File: src/rtl/multicycle_ctrl_pkg.sv
// Shared control definitions: FSM state encoding, RV32 subset opcodes and PC source codes.
// Also used by the immediate decoder and datapath.
package ctrl_pkg;

    typedef enum logic [2:0] {
        ST_FETCH  = 3'd0,
        ST_DECODE = 3'd1,
        ST_EXEC   = 3'd2,
        ST_MEM    = 3'd3,
        ST_WB     = 3'd4
    } state_e;

    localparam logic [6:0] OP_R     = 7'b0110011;
    localparam logic [6:0] OP_ADUQ  = 7'b0001011;
    localparam logic [6:0] OP_ADDI  = 7'b0010011;
    localparam logic [6:0] OP_LUI   = 7'b0110111;
    localparam logic [6:0] OP_AUIPC = 7'b0010111;
    localparam logic [6:0] OP_JAL   = 7'b1101111;
    localparam logic [6:0] OP_JALR  = 7'b1100111;
    localparam logic [6:0] OP_LW    = 7'b0000011;
    localparam logic [6:0] OP_SW    = 7'b0100011;
    localparam logic [6:0] OP_BEQ   = 7'b1100011;

    localparam logic [1:0] PC_SRC_SEQ = 2'd0;  // PC + 4
    localparam logic [1:0] PC_SRC_REL = 2'd1;  // PC + imm
    localparam logic [1:0] PC_SRC_REG = 2'd2;  // rs1 + imm

    // Wide enough for any timeout limit up to 255 cycles.
    localparam int TIMER_W = 8;

    function automatic logic op_supported(input logic [6:0] op);
        case (op)
            OP_R, OP_ADUQ, OP_ADDI, OP_LUI, OP_AUIPC,
            OP_JAL, OP_JALR, OP_LW, OP_SW, OP_BEQ: return 1'b1;
            default:                               return 1'b0;
        endcase
    endfunction

    function automatic logic op_uses_imm(input logic [6:0] op);
        case (op)
            OP_ADDI, OP_LUI, OP_JALR, OP_LW, OP_SW: return 1'b1;
            default:                                return 1'b0;
        endcase
    endfunction

endpackage

File: src/rtl/multicycle_ctrl_if.sv
// Instruction/data memory handshake bundle between the controller and the memory system.
interface multicycle_ctrl_if;
    logic [31:0] imem_rdata;
    logic        imem_valid;
    logic        imem_req;
    logic        dmem_ready;
    logic        mem_req;
    logic        mem_we;

    modport master (
        output imem_req, mem_req, mem_we,
        input  imem_rdata, imem_valid, dmem_ready
    );

    modport slave (
        input  imem_req, mem_req, mem_we,
        output imem_rdata, imem_valid, dmem_ready
    );
endinterface

File: src/rtl/multicycle_ctrl_wait_timer.sv
// Memory wait counter: counts stalled cycles and flags the last one before a timeout.
module ctrl_wait_timer
    import ctrl_pkg::*;
#(
    parameter int LIMIT = 16
) (
    input  logic clk,
    input  logic rst_n,
    input  logic clr_i,
    input  logic inc_i,
    output logic expire_o
);

    logic [TIMER_W-1:0] count_q;
    logic [TIMER_W-1:0] count_d;

    always_comb begin
        count_d = count_q;
        if (clr_i) begin
            count_d = '0;
        end else if (inc_i) begin
            count_d = count_q + TIMER_W'(1);
        end
    end

    always_ff @(posedge clk or negedge rst_n) begin
        if (!rst_n) begin
            count_q <= '0;
        end else begin
            count_q <= count_d;
        end
    end

    assign expire_o = (count_q == TIMER_W'(LIMIT - 1));

endmodule

File: src/rtl/multicycle_ctrl.sv
// Multi-cycle FETCH/DECODE/EXEC/MEM/WB sequencer: holds the IR, drives datapath strobes,
// handshakes with instruction/data memory and counts retired instructions.
module multicycle_ctrl
    import ctrl_pkg::*;
#(
    parameter int MEM_TIMEOUT = 16,
    parameter int CNT_W       = 32
) (
    input  logic               clk,
    input  logic               rst_n,
    multicycle_ctrl_if.master  mem_if,
    input  logic               alu_zero_i,
    output logic [31:0]        ir_o,
    output logic               imm_control_o,
    output logic               alu_src_imm_o,
    output logic               reg_write_o,
    output logic               pc_we_o,
    output logic [1:0]         pc_src_o,
    output logic               illegal_o,
    output logic               bus_err_o,
    output logic [CNT_W-1:0]   retired_o
);

    state_e             state_q, state_d;
    logic [31:0]        ir_q, ir_d;
    logic [CNT_W-1:0]   retired_q, retired_d;
    logic               started_q;

    logic [6:0]         opcode;
    logic               is_sw;
    logic               timer_inc;
    logic               timer_clr;
    logic               timer_expire;
    logic               imem_req;
    logic               mem_req;
    logic               mem_we;

    assign opcode = ir_q[6:0];
    assign is_sw  = (opcode == OP_SW);

    ctrl_wait_timer #(
        .LIMIT (MEM_TIMEOUT)
    ) u_wait_timer (
        .clk      (clk),
        .rst_n    (rst_n),
        .clr_i    (timer_clr),
        .inc_i    (timer_inc),
        .expire_o (timer_expire)
    );

    always_comb begin
        state_d       = state_q;
        ir_d          = ir_q;
        imem_req      = 1'b0;
        mem_req       = 1'b0;
        mem_we        = 1'b0;
        imm_control_o = 1'b0;
        alu_src_imm_o = 1'b0;
        reg_write_o   = 1'b0;
        pc_we_o       = 1'b0;
        pc_src_o      = PC_SRC_SEQ;
        illegal_o     = 1'b0;
        bus_err_o     = 1'b0;
        timer_inc     = 1'b0;

        case (state_q)
            ST_FETCH: begin
                // Held idle until the first edge after reset release.
                if (started_q) begin
                    imem_req = 1'b1;
                    if (mem_if.imem_valid) begin
                        ir_d    = mem_if.imem_rdata;
                        state_d = ST_DECODE;
                    end else begin
                        timer_inc = 1'b1;
                        bus_err_o = timer_expire;
                    end
                end
            end
            ST_DECODE: begin
                imm_control_o = 1'b1;
                if (!op_supported(opcode)) begin
                    illegal_o = 1'b1;
                    pc_we_o   = 1'b1;
                    state_d   = ST_FETCH;
                end else begin
                    state_d = ST_EXEC;
                end
            end
            ST_EXEC: begin
                imm_control_o = 1'b1;
                alu_src_imm_o = op_uses_imm(opcode);
                state_d       = ST_FETCH;
                case (opcode)
                    OP_R, OP_ADUQ, OP_ADDI, OP_LUI, OP_AUIPC: begin
                        reg_write_o = 1'b1;
                        pc_we_o     = 1'b1;
                    end
                    OP_BEQ: begin
                        pc_we_o  = 1'b1;
                        pc_src_o = alu_zero_i ? PC_SRC_REL : PC_SRC_SEQ;
                    end
                    OP_JAL: begin
                        reg_write_o = 1'b1;
                        pc_we_o     = 1'b1;
                        pc_src_o    = PC_SRC_REL;
                    end
                    OP_JALR: begin
                        reg_write_o = 1'b1;
                        pc_we_o     = 1'b1;
                        pc_src_o    = PC_SRC_REG;
                    end
                    OP_LW, OP_SW: state_d = ST_MEM;
                    default:      state_d = ST_FETCH;
                endcase
            end
            ST_MEM: begin
                mem_req = 1'b1;
                mem_we  = is_sw;
                // A completion landing on the timeout cycle still counts as success.
                if (mem_if.dmem_ready) begin
                    if (is_sw) begin
                        pc_we_o = 1'b1;
                        state_d = ST_FETCH;
                    end else begin
                        state_d = ST_WB;
                    end
                end else begin
                    timer_inc = 1'b1;
                    if (timer_expire) begin
                        bus_err_o = 1'b1;
                        pc_we_o   = 1'b1;
                        state_d   = ST_FETCH;
                    end
                end
            end
            ST_WB: begin
                reg_write_o = 1'b1;
                pc_we_o     = 1'b1;
                state_d     = ST_FETCH;
            end
            default: state_d = ST_FETCH;
        endcase

        timer_clr = (state_d != state_q) || bus_err_o;
        retired_d = retired_q;
        if (pc_we_o && !illegal_o && !bus_err_o) begin
            retired_d = retired_q + CNT_W'(1);
        end
    end

    always_ff @(posedge clk or negedge rst_n) begin
        if (!rst_n) begin
            state_q   <= ST_FETCH;
            ir_q      <= '0;
            retired_q <= '0;
            started_q <= 1'b0;
        end else begin
            state_q   <= state_d;
            ir_q      <= ir_d;
            retired_q <= retired_d;
            started_q <= 1'b1;
        end
    end

    assign mem_if.imem_req = imem_req;
    assign mem_if.mem_req  = mem_req;
    assign mem_if.mem_we   = mem_we;
    assign ir_o            = ir_q;
    assign retired_o       = retired_q;

endmodule

File: src/flat_wrapper.sv
// flat-port wrapper written by rule: the top's interface ports become plain ports
module multicycle_ctrl_flat import ctrl_pkg::*;
#(
    parameter int MEM_TIMEOUT = 16,
    parameter int CNT_W       = 32
)
  (clk, rst_n, alu_zero_i, ir_o, imm_control_o, alu_src_imm_o, reg_write_o, pc_we_o, pc_src_o, illegal_o, bus_err_o, retired_o, mem_if_imem_req, mem_if_mem_req, mem_if_mem_we, mem_if_imem_rdata, mem_if_imem_valid, mem_if_dmem_ready);
  multicycle_ctrl_if mem_if_i ();
  input  logic clk;
  input  logic rst_n;
  input  logic alu_zero_i;
  output logic [31:0] ir_o;
  output logic imm_control_o;
  output logic alu_src_imm_o;
  output logic reg_write_o;
  output logic pc_we_o;
  output logic [1:0] pc_src_o;
  output logic illegal_o;
  output logic bus_err_o;
  output logic [CNT_W-1:0] retired_o;
  output wire logic [$bits(mem_if_i.imem_req)-1:0] mem_if_imem_req;
  output wire logic [$bits(mem_if_i.mem_req)-1:0] mem_if_mem_req;
  output wire logic [$bits(mem_if_i.mem_we)-1:0] mem_if_mem_we;
  input wire logic [$bits(mem_if_i.imem_rdata)-1:0] mem_if_imem_rdata;
  input wire logic [$bits(mem_if_i.imem_valid)-1:0] mem_if_imem_valid;
  input wire logic [$bits(mem_if_i.dmem_ready)-1:0] mem_if_dmem_ready;
  assign mem_if_imem_req = mem_if_i.imem_req;
  assign mem_if_mem_req = mem_if_i.mem_req;
  assign mem_if_mem_we = mem_if_i.mem_we;
  assign mem_if_i.imem_rdata = mem_if_imem_rdata;
  assign mem_if_i.imem_valid = mem_if_imem_valid;
  assign mem_if_i.dmem_ready = mem_if_dmem_ready;
  multicycle_ctrl #(.MEM_TIMEOUT(MEM_TIMEOUT), .CNT_W(CNT_W)) u_core (.clk(clk), .rst_n(rst_n), .mem_if(mem_if_i), .alu_zero_i(alu_zero_i), .ir_o(ir_o), .imm_control_o(imm_control_o), .alu_src_imm_o(alu_src_imm_o), .reg_write_o(reg_write_o), .pc_we_o(pc_we_o), .pc_src_o(pc_src_o), .illegal_o(illegal_o), .bus_err_o(bus_err_o), .retired_o(retired_o));
endmodule
File: config.mk
export PLATFORM = ihp-sg13g2
export DESIGN_NAME = multicycle_ctrl_flat
export DESIGN_NICKNAME = d
export VERILOG_FILES = /design/src/rtl/multicycle_ctrl_pkg.sv /design/src/rtl/multicycle_ctrl_if.sv /design/src/rtl/multicycle_ctrl_wait_timer.sv /design/src/rtl/multicycle_ctrl.sv /design/src/flat_wrapper.sv
export SDC_FILE = /design/constraint.sdc
export NUM_CORES = 1
export LEC_CHECK = 0
export ABC_AREA = 1
export BUFFER_PORTS_ARGS = -buffer_cell sg13g2_buf_4
export CAP_MARGIN = 20
export CORE_ASPECT_RATIO = 1.2
export CORE_UTILIZATION = 47
export CTS_CLUSTER_DIAMETER = 80
export DETAILED_ROUTE_END_ITERATION = 6
export PLACE_DENSITY = 0.78
export SYNTH_ARGS = -nofsm -noshare
export SYNTH_HDL_FRONTEND = slang
export SYNTH_SLANG_ARGS = --single-unit
File: constraint.sdc
create_clock -name clk -period 1.8 [get_ports clk]
set_clock_uncertainty 0.15 [all_clocks]
set_input_delay 0.36 -clock clk [delete_from_list [all_inputs] [get_ports clk]]
set_output_delay 0.36 -clock clk [all_outputs]
set_load 0.05 [all_outputs]
File: ihp-sg13g2_excerpts/config.mk
# From ihp-sg13g2/config.mk (excerpt)
# The design's config.mk overrides what is set with ?=.
export DONT_USE_CELLS += \
sg13g2_lgcp_1 \
sg13g2_sighold \
sg13g2_slgcp_1 \
sg13g2_dfrbp_2
export MIN_ROUTING_LAYER    ?= Metal2
export MAX_ROUTING_LAYER    ?= Metal5
File: ihp-sg13g2_excerpts/tech.lef
# From ihp-sg13g2/lef/sg13g2_tech.lef (excerpt)
LAYER Metal1
  TYPE ROUTING ;
  DIRECTION HORIZONTAL ;
  PITCH 0.42 ;
  WIDTH 0.16 ;
END Metal1
LAYER Metal2
  TYPE ROUTING ;
  DIRECTION VERTICAL ;
  PITCH 0.48 ;
  WIDTH 0.20 ;
END Metal2
LAYER Metal3
  TYPE ROUTING ;
  DIRECTION HORIZONTAL ;
  PITCH 0.42 ;
  WIDTH 0.20 ;
END Metal3
LAYER Metal4
  TYPE ROUTING ;
  DIRECTION VERTICAL ;
  PITCH 0.48 ;
  WIDTH 0.20 ;
END Metal4
LAYER Metal5
  TYPE ROUTING ;
  DIRECTION HORIZONTAL ;
  PITCH 0.42 ;
  WIDTH 0.20 ;
END Metal5
# From ihp-sg13g2/lef/sg13g2_stdcell.lef (excerpt)
SITE CoreSite
  CLASS CORE ;
  SIZE 0.48 BY 3.78 ;
END CoreSite
File: ihp-sg13g2_excerpts/setRC.tcl
# From ihp-sg13g2/setRC.tcl (excerpt)
# kohm/um and pF/um, for estimates until the routed wires are extracted.
set_layer_rc -layer Metal2 -resistance 2.53519E-03 -capacitance 1.69121E-04
set_layer_rc -layer Metal3 -resistance 1.54329E-03 -capacitance 1.82832E-04
set_layer_rc -layer Metal4 -resistance 6.31424E-04 -capacitance 1.66454E-04
set_layer_rc -layer Metal5 -resistance 6.84051E-04 -capacitance 8.57431E-05
set_wire_rc -signal -resistance 2.07259E-03 -capacitance 1.73072E-04
set_wire_rc -clock -resistance 2.48603E-03 -capacitance 1.44812E-04
File: ihp-sg13g2_excerpts/cells.lib
/* Parts of the Liberty data used for synthesis and timing (excerpt, values as in the source).
   Cells: for some kinds of gate, the type with the most instances after synthesis. It also covers
   part of the worst setup path after layout. Delay tables are given for some arcs of that path, cut
   to the rows and columns near its slews and loads. Further tables are examples, with their first
   few index points only. Other cells, attributes and tables are omitted. */
/* ihp-sg13g2/lib/sg13g2_stdcell_typ_1p20V_25C.lib */
library (sg13g2_stdcell_typ_1p20V_25C) {
  delay_model : table_lookup;
  capacitive_load_unit (1,pf);
  leakage_power_unit : "1pW";
  time_unit : "1ns";
  voltage_unit : "1V";
  input_threshold_pct_fall : 50;
  input_threshold_pct_rise : 50;
  nom_temperature : 25;
  nom_voltage : 1.2;
  output_threshold_pct_fall : 50;
  output_threshold_pct_rise : 50;
  slew_lower_threshold_pct_fall : 20;
  slew_lower_threshold_pct_rise : 20;
  slew_upper_threshold_pct_fall : 80;
  slew_upper_threshold_pct_rise : 80;
  operating_conditions (sg13g2_stdcell_typ_1p20V_25C) {
    process : 1;
    temperature : 25;
    voltage : 1.2;
  }
  lu_table_template (TIMING_DELAY_7x7ds1) {
    variable_1 : input_net_transition;
    variable_2 : total_output_net_capacitance;
  }
  power_lut_template (passive_POWER_7x1ds1) {
    variable_1 : input_transition_time;
  }
  cell (sg13g2_buf_2) {
    area : 9.072;
    pin (X) {
      direction : "output";
      function : "A";
      timing () {
        related_pin : "A";
        timing_sense : positive_unate;
        timing_type : combinational;
        cell_fall (TIMING_DELAY_7x7ds1) {
          index_1 ("0.0186, 0.0966, 0.174, 0.3294");
          index_2 ("0.001, 0.0468");
          values ( \
            "0.0610477, 0.122568", \
            "0.0973287, 0.160149", \
            "0.121182, 0.185907", \
            "0.154834, 0.224317" \
          );
        }
      }
    }
    pin (A) {
      direction : "input";
      capacitance : 0.00261926;
      rise_capacitance : 0.002663;
      fall_capacitance : 0.00257552;
    }
  }
  cell (sg13g2_dfrbpq_1) {
    area : 48.9888;
    cell_leakage_power : 510.516;
    pin (Q) {
      direction : "output";
      function : "IQ";
    }
    pin (CLK) {
      direction : "input";
      capacitance : 0.00276968;
      rise_capacitance : 0.00296935;
      fall_capacitance : 0.00253673;
      internal_power () {
        rise_power (passive_POWER_7x1ds1) {
          index_1 ("0.0186, 0.0966, 0.174");
          values ( \
            "0.0110468, 0.0106605, 0.0106869" \
          );
        }
      }
    }
    pin (D) {
      direction : "input";
      capacitance : 0.00141962;
      rise_capacitance : 0.00140953;
      fall_capacitance : 0.00142972;
    }
    pin (RESET_B) {
      direction : "input";
      capacitance : 0.00508666;
      rise_capacitance : 0.00509659;
      fall_capacitance : 0.00507838;
    }
    ff (IQ,IQN) {
      clear : "RESET_B'";
      clocked_on : "CLK";
      next_state : "D";
    }
  }
  cell (sg13g2_dfrbpq_2) {
    area : 50.8032;
    pin (Q) {
      direction : "output";
      function : "IQ";
      timing () {
        related_pin : "CLK";
        timing_sense : non_unate;
        timing_type : rising_edge;
        cell_fall (TIMING_DELAY_7x7ds1) {
          index_1 ("0.0186, 0.0966");
          index_2 ("0.001, 0.0468");
          values ( \
            "0.166796, 0.229169", \
            "0.204373, 0.266674" \
          );
        }
      }
    }
    pin (CLK) {
      direction : "input";
      capacitance : 0.00277906;
      rise_capacitance : 0.00297907;
      fall_capacitance : 0.00254571;
    }
    pin (D) {
      direction : "input";
      capacitance : 0.00142328;
      rise_capacitance : 0.00141333;
      fall_capacitance : 0.00143324;
    }
    pin (RESET_B) {
      direction : "input";
      capacitance : 0.00513072;
      rise_capacitance : 0.00514108;
      fall_capacitance : 0.00512209;
    }
    ff (IQ,IQN) {
      clear : "RESET_B'";
      clocked_on : "CLK";
      next_state : "D";
    }
  }
  cell (sg13g2_inv_1) {
    area : 5.4432;
    cell_leakage_power : 63.0032;
    pin (Y) {
      direction : "output";
      function : "!(A)";
    }
    pin (A) {
      direction : "input";
      capacitance : 0.00286745;
      rise_capacitance : 0.0029192;
      fall_capacitance : 0.00281571;
    }
  }
  cell (sg13g2_nand2_1) {
    area : 7.2576;
    cell_leakage_power : 81.2456;
    pin (Y) {
      direction : "output";
      function : "!(A*B)";
    }
    pin (A) {
      direction : "input";
      capacitance : 0.00288593;
      rise_capacitance : 0.00292764;
      fall_capacitance : 0.00284422;
    }
    pin (B) {
      direction : "input";
      capacitance : 0.00297812;
      rise_capacitance : 0.00309603;
      fall_capacitance : 0.0028602;
    }
  }
  cell (sg13g2_nor2_1) {
    area : 7.2576;
    cell_leakage_power : 82.9235;
    pin (Y) {
      direction : "output";
      function : "!(A+B)";
    }
    pin (A) {
      direction : "input";
      capacitance : 0.00304068;
      rise_capacitance : 0.00301218;
      fall_capacitance : 0.00306918;
    }
    pin (B) {
      direction : "input";
      capacitance : 0.00291906;
      rise_capacitance : 0.00299277;
      fall_capacitance : 0.00284534;
    }
  }
  cell (sg13g2_nor3_2) {
    area : 16.3296;
    pin (Y) {
      direction : "output";
      function : "!(A+B+C)";
      timing () {
        related_pin : "B";
        timing_sense : negative_unate;
        timing_type : combinational;
        cell_rise (TIMING_DELAY_7x7ds1) {
          index_1 ("0.0186, 0.0966");
          index_2 ("0.001, 0.0468, 0.078");
          values ( \
            "0.0646975, 0.269395, 0.406645", \
            "0.0892436, 0.298488, 0.43628" \
          );
        }
      }
    }
    pin (A) {
      direction : "input";
      capacitance : 0.00575969;
      rise_capacitance : 0.00569391;
      fall_capacitance : 0.00582547;
    }
    pin (B) {
      direction : "input";
      capacitance : 0.0057518;
      rise_capacitance : 0.00575015;
      fall_capacitance : 0.00575344;
    }
    pin (C) {
      direction : "input";
      capacitance : 0.00557185;
      rise_capacitance : 0.00574315;
      fall_capacitance : 0.00540054;
    }
  }
  cell (sg13g2_or2_1) {
    area : 9.072;
    pin (X) {
      direction : "output";
      function : "(A+B)";
      timing () {
        related_pin : "B";
        timing_sense : positive_unate;
        timing_type : combinational;
        cell_rise (TIMING_DELAY_7x7ds1) {
          index_1 ("0.0186, 0.0966");
          index_2 ("0.001, 0.0234, 0.039");
          values ( \
            "0.0521907, 0.117816, 0.161141", \
            "0.0863646, 0.152687, 0.196159" \
          );
        }
      }
    }
    pin (A) {
      direction : "input";
      capacitance : 0.00246875;
      rise_capacitance : 0.0024593;
      fall_capacitance : 0.00247819;
    }
    pin (B) {
      direction : "input";
      capacitance : 0.00229712;
      rise_capacitance : 0.00234896;
      fall_capacitance : 0.00224527;
    }
  }
}
Yosys cells after proc, flatten, opt, wreduce, memory -nomap -nowiden:

Cells that the tools add are included.

* $add $sub $neg: 2
* multipliers: 0
* divide/modulo/power cells: 0
* $lt $le $gt $ge: 0
* equal/unequal tests: 16
* shifts and indexed selects: 0
* mux-type cells: 39
* bitwise gates (word level): 0
* reductions and logical operators: 14

Operators with widths (number)
* adder 32 x 1 -> 32 bit (second input constant): 1
* two-way mux 1 bit: 23
* equality test 7 x 6 -> 1 bit (second input constant): 3
* equality test 7 bit (second input constant): 3
* two-way mux 8 bit: 2
* two-way mux 3 bit: 5
* equality test 7 x 5 -> 1 bit (second input constant): 2
* case mux 3 bit (4 select lines): 1
* OR reduction 10 bit: 1
* adder 8 x 1 -> 8 bit (second input constant): 1
* equality test 8 x 4 -> 1 bit (second input constant): 1
* OR reduction 8 bit: 1
* equality test 7 x 2 -> 1 bit (second input constant): 1
* equality test 7 x 4 -> 1 bit (second input constant): 1
* OR reduction 7 bit: 1
* equality test 3 x 2 -> 1 bit (second input constant): 2
* two-way mux 2 bit: 3
* case mux 1 bit (2 select lines): 3
* case mux 2 bit (3 select lines): 1
* OR reduction 5 bit: 1
* case mux 1 bit (4 select lines): 1
* OR reduction 2 bit: 2
* equality test 3 x 1 -> 1 bit (second input constant): 1
* equality test 3 bit (second input constant): 1
* other kinds (7): 9

* flip-flop bits (word level): 76
* latch bits: 0
* bits in writable memories: 0
* memory bits (read-only): 0
* input bits: 37
* output and inout port bits: 75
* word-level logic and storage cells: 76
* memories kept: 0

Depth between registers and ports, before layout:

* depth after elaboration: 9
* depth in mapped cells: 16
* gate-level depth less buffers: 16

By module:

Synthesis repeated with hierarchy kept, for this count alone.

* cell total of the unflattened synthesis: 339
* area, all modules: 6343.1 um2

Modules (own cells, without submodules)
* multicycle_ctrl: instances 1, cells an instance 290, area each 5608.3 um2, seq. area each 3331.2 um2
* ctrl_wait_timer: instances 1, cells an instance 49, area each 734.8 um2, seq. area each 391.9 um2

Worst setup path after synthesis:

OpenSTA, ideal clock, no wires.

* path kind: register to output
* start point: reg u_core.ir_q[3], in the netlist u_core.ir_o[3]
* end point: out pc_we_o
* arrival time: 1.709 ns
* required time: 1.290 ns
* slack: -0.419 ns
* stages on the path, launching flop included: 10
* buffers on the path: 0
* path through: dfrbpq_1 inv_2 nand2_1 nor2_2 nand2_1 nand2_1 nor2_1 nand3_1 nor3_1 or2_1

* cells in the longest elaborated chain, start to end: 6
* elaborated cells on any way between the ends: 19
* those cells by class: 10 x eq/ne; 7 x mux; 2 x reduce/logical

RTL lines
* start, declared: line multicycle_ctrl.sv:25 `logic [31:0] ir_q, ir_d;`
* start signal, assigned: line multicycle_ctrl.sv:160 `ir_q <= ir_d;`
* equality test 7 x 6 -> 1 bit (tied with other cells): line multicycle_ctrl_pkg.sv:32, multicycle_ctrl.sv:94
* OR reduction 10 bit: line multicycle_ctrl_pkg.sv:32 `case (op)`
* two-way mux 1 bit: line multicycle_ctrl_pkg.sv:32
* two-way mux 1 bit: line multicycle_ctrl.sv:66 `case (state_q)`
* two-way mux 1 bit: line multicycle_ctrl.sv:82 `if (!op_supported(opcode)) begin`
* case mux 1 bit (4 select lines) (*): line multicycle_ctrl.sv:66
* end, declared: line flat_wrapper.sv:16 `output logic pc_we_o;`

Every way passes the cells marked *; elsewhere a longest branch is shown, timed or not. The select of a mux whose other input is x is not followed.

Worst setup path after layout:

* start point: reg u_core.ir_q[1], in the netlist u_core.ir_o[1]
* end point: out pc_we_o

The elaborated chain is that of the path after synthesis.

Use of the excerpt's cells after synthesis:

Cells by type
* dfrbpq_1: number 76, area of all instances 3723.1 um2
* nor2_1: number 44, area of all instances 319.3 um2
* inv_1: number 44, area of all instances 239.5 um2
* nand2_1: number 30, area of all instances 217.7 um2
* nor3_2: number 7, area of all instances 114.3 um2
* or2_1: number 1, area of all instances 9.1 um2
* types not in the excerpt (19): number 142, area of all instances 1661.9 um2
* total: number 344, area of all instances 6285.0 um2

Worst setup path after layout, arc by arc:

Extracted parasitics: loads include the wires, and delays are computed at the effective capacitance, not at the whole load.

* path kind: register to output
* clock arrival at the launching flip-flop: 0.3256 ns

Arcs
* dfrbpq_2: timing arc CLK to Q, transitions rise to fall, input wire delay 0.0000 ns, input slew 0.0321 ns, load capacitance 0.0092 pF, arc delay 0.1844 ns
* nand2_2: timing arc B to Y, transitions fall to rise, input wire delay 0.0001 ns, input slew 0.0280 ns, load capacitance 0.0251 pF, arc delay 0.0631 ns
* buf_1: timing arc A to X, transitions rise to rise, input wire delay 0.0005 ns, input slew 0.0632 ns, load capacitance 0.0066 pF, arc delay 0.0853 ns
* nor2_2: timing arc B to Y, transitions rise to fall, input wire delay 0.0001 ns, input slew 0.0374 ns, load capacitance 0.0074 pF, arc delay 0.0337 ns
* nand2_1: timing arc B to Y, transitions fall to rise, input wire delay 0.0001 ns, input slew 0.0253 ns, load capacitance 0.0064 pF, arc delay 0.0443 ns
* nand2_2: timing arc A to Y, transitions rise to fall, input wire delay 0.0000 ns, input slew 0.0388 ns, load capacitance 0.0063 pF, arc delay 0.0455 ns
* nor2_2: timing arc B to Y, transitions fall to rise, input wire delay 0.0001 ns, input slew 0.0340 ns, load capacitance 0.0081 pF, arc delay 0.0576 ns
* nand3_1: timing arc A to Y, transitions rise to fall, input wire delay 0.0001 ns, input slew 0.0519 ns, load capacitance 0.0141 pF, arc delay 0.1373 ns
* buf_2: timing arc A to X, transitions fall to fall, input wire delay 0.0001 ns, input slew 0.1387 ns, load capacitance 0.0105 pF, arc delay 0.1235 ns
* nor3_2: timing arc B to Y, transitions fall to rise, input wire delay 0.0001 ns, input slew 0.0327 ns, load capacitance 0.0085 pF, arc delay 0.1026 ns
* or2_1: timing arc B to X, transitions rise to rise, input wire delay 0.0001 ns, input slew 0.0930 ns, load capacitance 0.0095 pF, arc delay 0.1098 ns
* buf_8: timing arc A to X, transitions rise to rise, input wire delay 0.0000 ns, input slew 0.0486 ns, load capacitance 0.0547 pF, arc delay 0.0911 ns

* arrival time: 1.4059 ns
* required time: 1.2900 ns
* slack: -0.1159 ns

==> tab_implementation.tex <==
\begin{tabular}{lr}
\hline
Metric & Value \\
\hline
\multicolumn{2}{l}{\textbf{CTS}} \\
Number of H-tree branching levels & 4 \\
CTS Buffer Depth & 2 \\
Clock Pin Slew Worst Setup and Hold Paths & 0.03 ns \\
Root buf cell & buf\_4 \\
TritonCTS clock tree & built \\
Total number of clock tree sinks & 76 \\
Num CTS Buffers & 17 \\
Clock network latency to the later pin of the worst-skew pair & 0.33 ns \\
\multicolumn{2}{l}{\textbf{Critical path}} \\
Worst-path cell chain & nand2\_2, buf\_1, nor2\_2, nand2\_1, nand2\_2, nor2\_2, nand3\_1, buf\_2, nor3\_2, or2\_1, buf\_8 \\
Arrival time of the worst setup path & 1.41 ns \\
Worst Path Class, Setup & flip-flop to primary output \\
Highest net fanout along the worst path & 4 \\
Family with the most delay on the worst path & simple AND/OR/NAND/NOR gates \\
Capture point of the worst reg-to-reg path & u\_core.retired\_o[27] \\
Capturing element type of the critical path & primary output \\
Max incr delay on CP & 0.18 ns \\
Worst-case register-to-register setup slack & -0.11 ns \\
Worst path bufs/invs & 3 \\
Slowest CP cell & dfrbpq\_2 \\
Critical path launch point type & flip-flop \\
Required time of the worst setup path & 1.29 ns \\
Depth of the worst register-to-register path & 15 \\
Critical R2R Launch & u\_core.ir\_o[1] \\
\multicolumn{2}{l}{\textbf{Layout}} \\
\# diodes & 0 \\
Multi-input combinational cell area & 2370 µm² \\
Post-route insts no fill & 585 \\
Commonest cells after routing, fill and taps aside & buf\_4 (107), buf\_1 (107), dfrbpq\_1 (61), inv\_1 (46), nor2\_1 (37) \\
Layout area overhead & 48.2\% \\
Fillers & a little under 600 \\
Sequential Area & 3750 µm² \\
Share of post-route cells with drive strength above 1 & roughly a third \\
Net count, final & 609 \\
\multicolumn{2}{l}{\textbf{Timing}} \\
Worst Setup Slack, final & -0.116 ns \\
Time the final worst path needs with I/O delays and setup & roughly 1.9 ns \\
Number of max-fanout violations in the final report & 1 \\
Tightest Pin Transition & 0.221 ns \\
Number of endpoints with negative hold slack in the final report & 0 \\
Count of final max-slew check failures & 0 \\
Tightest slew margin relative to the limit & slightly above 90\% \\
Peak Freq & around 0.52 GHz \\
Worst Hold Margin & 0.0573 ns \\
Final critical-path share of the clock period & 106\% \\
Final setup vio count & 13 \\
Setup repair after global routing missed its margin & true \\
\multicolumn{2}{l}{\textbf{GRT}} \\
Vias in the first global route & 3095 \\
Overall global routing resource usage & 7.82\% \\
Initial antenna violation count & 0 \\
Global-route congestion overflow total & 0 \\
Wire length of the first global-routing pass & between 15 and 20 mm \\
Largest net degree at the start of global routing & 17 \\
\multicolumn{2}{l}{\textbf{Outcome}} \\
Result of the run & finished with violations \\
Violated checks & fanout limit, setup timing \\
\multicolumn{2}{l}{\textbf{Die}} \\
Number of top-level pins & 112 \\
Die Y & 162 µm \\
Tapcell Cnt & 0 \\
DIE AREA & $\sim$23000 µm² \\
Width of the die & 141 µm \\
Number of cell rows & 33 \\
Core region area & approximately 13000 µm² \\
Starting utilization of the core area & 47.9\% \\
\multicolumn{2}{l}{\textbf{Power}} \\
Pwr Density & approximately 490 nW/µm² \\
Maximum vdd drop & 3.58 mV \\
Leakage power figure & 317 nW \\
Power after layout & 4.53 mW \\
\multicolumn{2}{l}{\textbf{Route}} \\
Remaining antenna violation count after routing & 0 \\
Routed WL per cell & 21.8 µm \\
Residual DRC & 0 \\
Detail-routed via count per cell & 5.09 \\
Initial drt markers & 132 \\
Final routed wirelength across all metal layers & between 10 and 15 mm \\
Router iterations before antenna repair & 4 \\
Via count & 2980 \\
\multicolumn{2}{l}{\textbf{Placed design}} \\
Post-place setup slack & -0.121 ns \\
Post-placement cell count & 532 \\
Number of I/O port buffers & 111 \\
HPWL after DPL & between 10 and 15 mm \\
GP Congestion & 0.560 \\
\multicolumn{2}{l}{\textbf{Min path}} \\
Class of the worst hold path & input port to flip-flop \\
Startpoint of the tightest hold check path & mem\_if\_imem\_rdata[3] \\
Worst hold endpoint & u\_core.ir\_o[3] \\
Cell depth of the worst min-delay path & 3 \\
\multicolumn{2}{l}{\textbf{Synth}} \\
Distinct cell type count of the synthesized netlist & 25 \\
Synthesized area divided by synthesized cell count & 18.3 µm² \\
Synthesis Warnings & 1 \\
Sequential-to-total area share from yosys stat & 59.2\% \\
Number of flip-flops and latches in the synthesized netlist & 76 \\
Syn Nets & 381 \\
Combined area of all synthesized cells & about 6300 µm² \\
Cell count after synthesis & 344 \\
\multicolumn{2}{l}{\textbf{Job}} \\
Max-capacitance violation count & 0 \\
\hline
\end{tabular}
per-stage QoR:
step / util [%] / TNS [ns] / instance area (µm²)
detailed placement: 64.8 / -0.655 / 8490
global placement: 64.8 / -0.180 / 8490
finish: 71.1 / -1.08 / 9320
floorplan: - / -2.59 / 6320
global route: 71.1 / -3.04 / 9320
CTS: 69.4 / -0.356 / 9100
tightest hold or removal path, stage by stage:
cell     delay (ns)
buf_4          0.06
nor2_1         0.05
a21oi_1        0.03
worst max-delay path by stage:
stage / start / end / slack [ns] / cells after the start
finish: u_core.ir_o[1] / pc_we_o / -0.12 / 11
global route: u_core.ir_o[1] / u_core.retired_o[27] / -0.25 / 14
floorplan: u_core.state_q[1] / u_core.retired_o[29] / -0.32 / 12
CTS: u_core.ir_o[2] / pc_we_o / -0.12 / 11
global placement: mem_if_dmem_ready / u_core.retired_o[29] / -0.04 / 13
detailed placement: mem_if_dmem_ready / u_core.retired_o[29] / -0.12 / 13
cell usage after synthesis:
library cell	number	area [µm²]
buf_1	6	43.5
dfrbpq_1	76	3720
xor2_1	6	87.1
nand3_1	7	63.5
a21o_1	1	12.7
nor3_1	23	209
and3_1	1	12.7
nor3_2	7	114
nor2b_1	10	90.7
nor2_2	2	21.8
nand2_1	30	218
inv_2	4	29.0
tiehi	1	7.26
nand2_2	5	54.4
nand4_1	6	65.3
mux2_1	27	490
a22oi_1	2	21.7
a21oi_1	20	181
and2_1	1	9.07
nand2b_1	2	18.1
or2_1	1	9.07
xnor2_1	15	218
inv_1	44	240
nor2_1	44	319
o21ai_1	3	27.2
final cells by class:
cell class | instances | share of cell area [%]
multi-input cells | 213 | 25.4
clock inverters | 4 | 0.234
inverters | 48 | 2.92
flip-flops and latches | 76 | 40.3
clock buffers | 28 | 5.06
tie cells | 1 | 0.0779
repair buffers | 215 | 26.0
where the power goes:
group          switching, mW  internal [mW]
logic                  0.468          0.339
registers             0.0665           2.47
clock network          0.448          0.744
cell families after synthesis:
family	Yosys count	share of synthesized area, %
compound gates	26	3.87
flops	76	59.2
xor+xnor	21	4.85
simple gates	139	19.2
buf+inv	54	4.97
mux	27	7.79
other cells	1	0.115
routing by layer:
layer | up-vias | wire, µm | track usage (%)
Metal1 | 1646 | - | -
Metal2 | 1293 | 7510 | 20.8
Metal3 | 41 | 5130 | 11.5
Metal4 | 0 | 146 | 0
Metal5 | - | 0 | 0
flip-flops by register name, summed over array words and instances (netlist names):
register and flops:
u_core.ir_o 32, u_core.u_wait_timer.count_q 8, u_core.retired_o 32, u_core.started_q 1, u_core.state_q 3
what timing repair did:
action	CTS	global route
setup endpoints to repair	14	24
pin swaps	14	14
hold buffers	0	0
setup buffers	8	16
gates resized for setup	10	27
endpoints found under the hold margin	0	0
(Power assumes the default switching activity.)
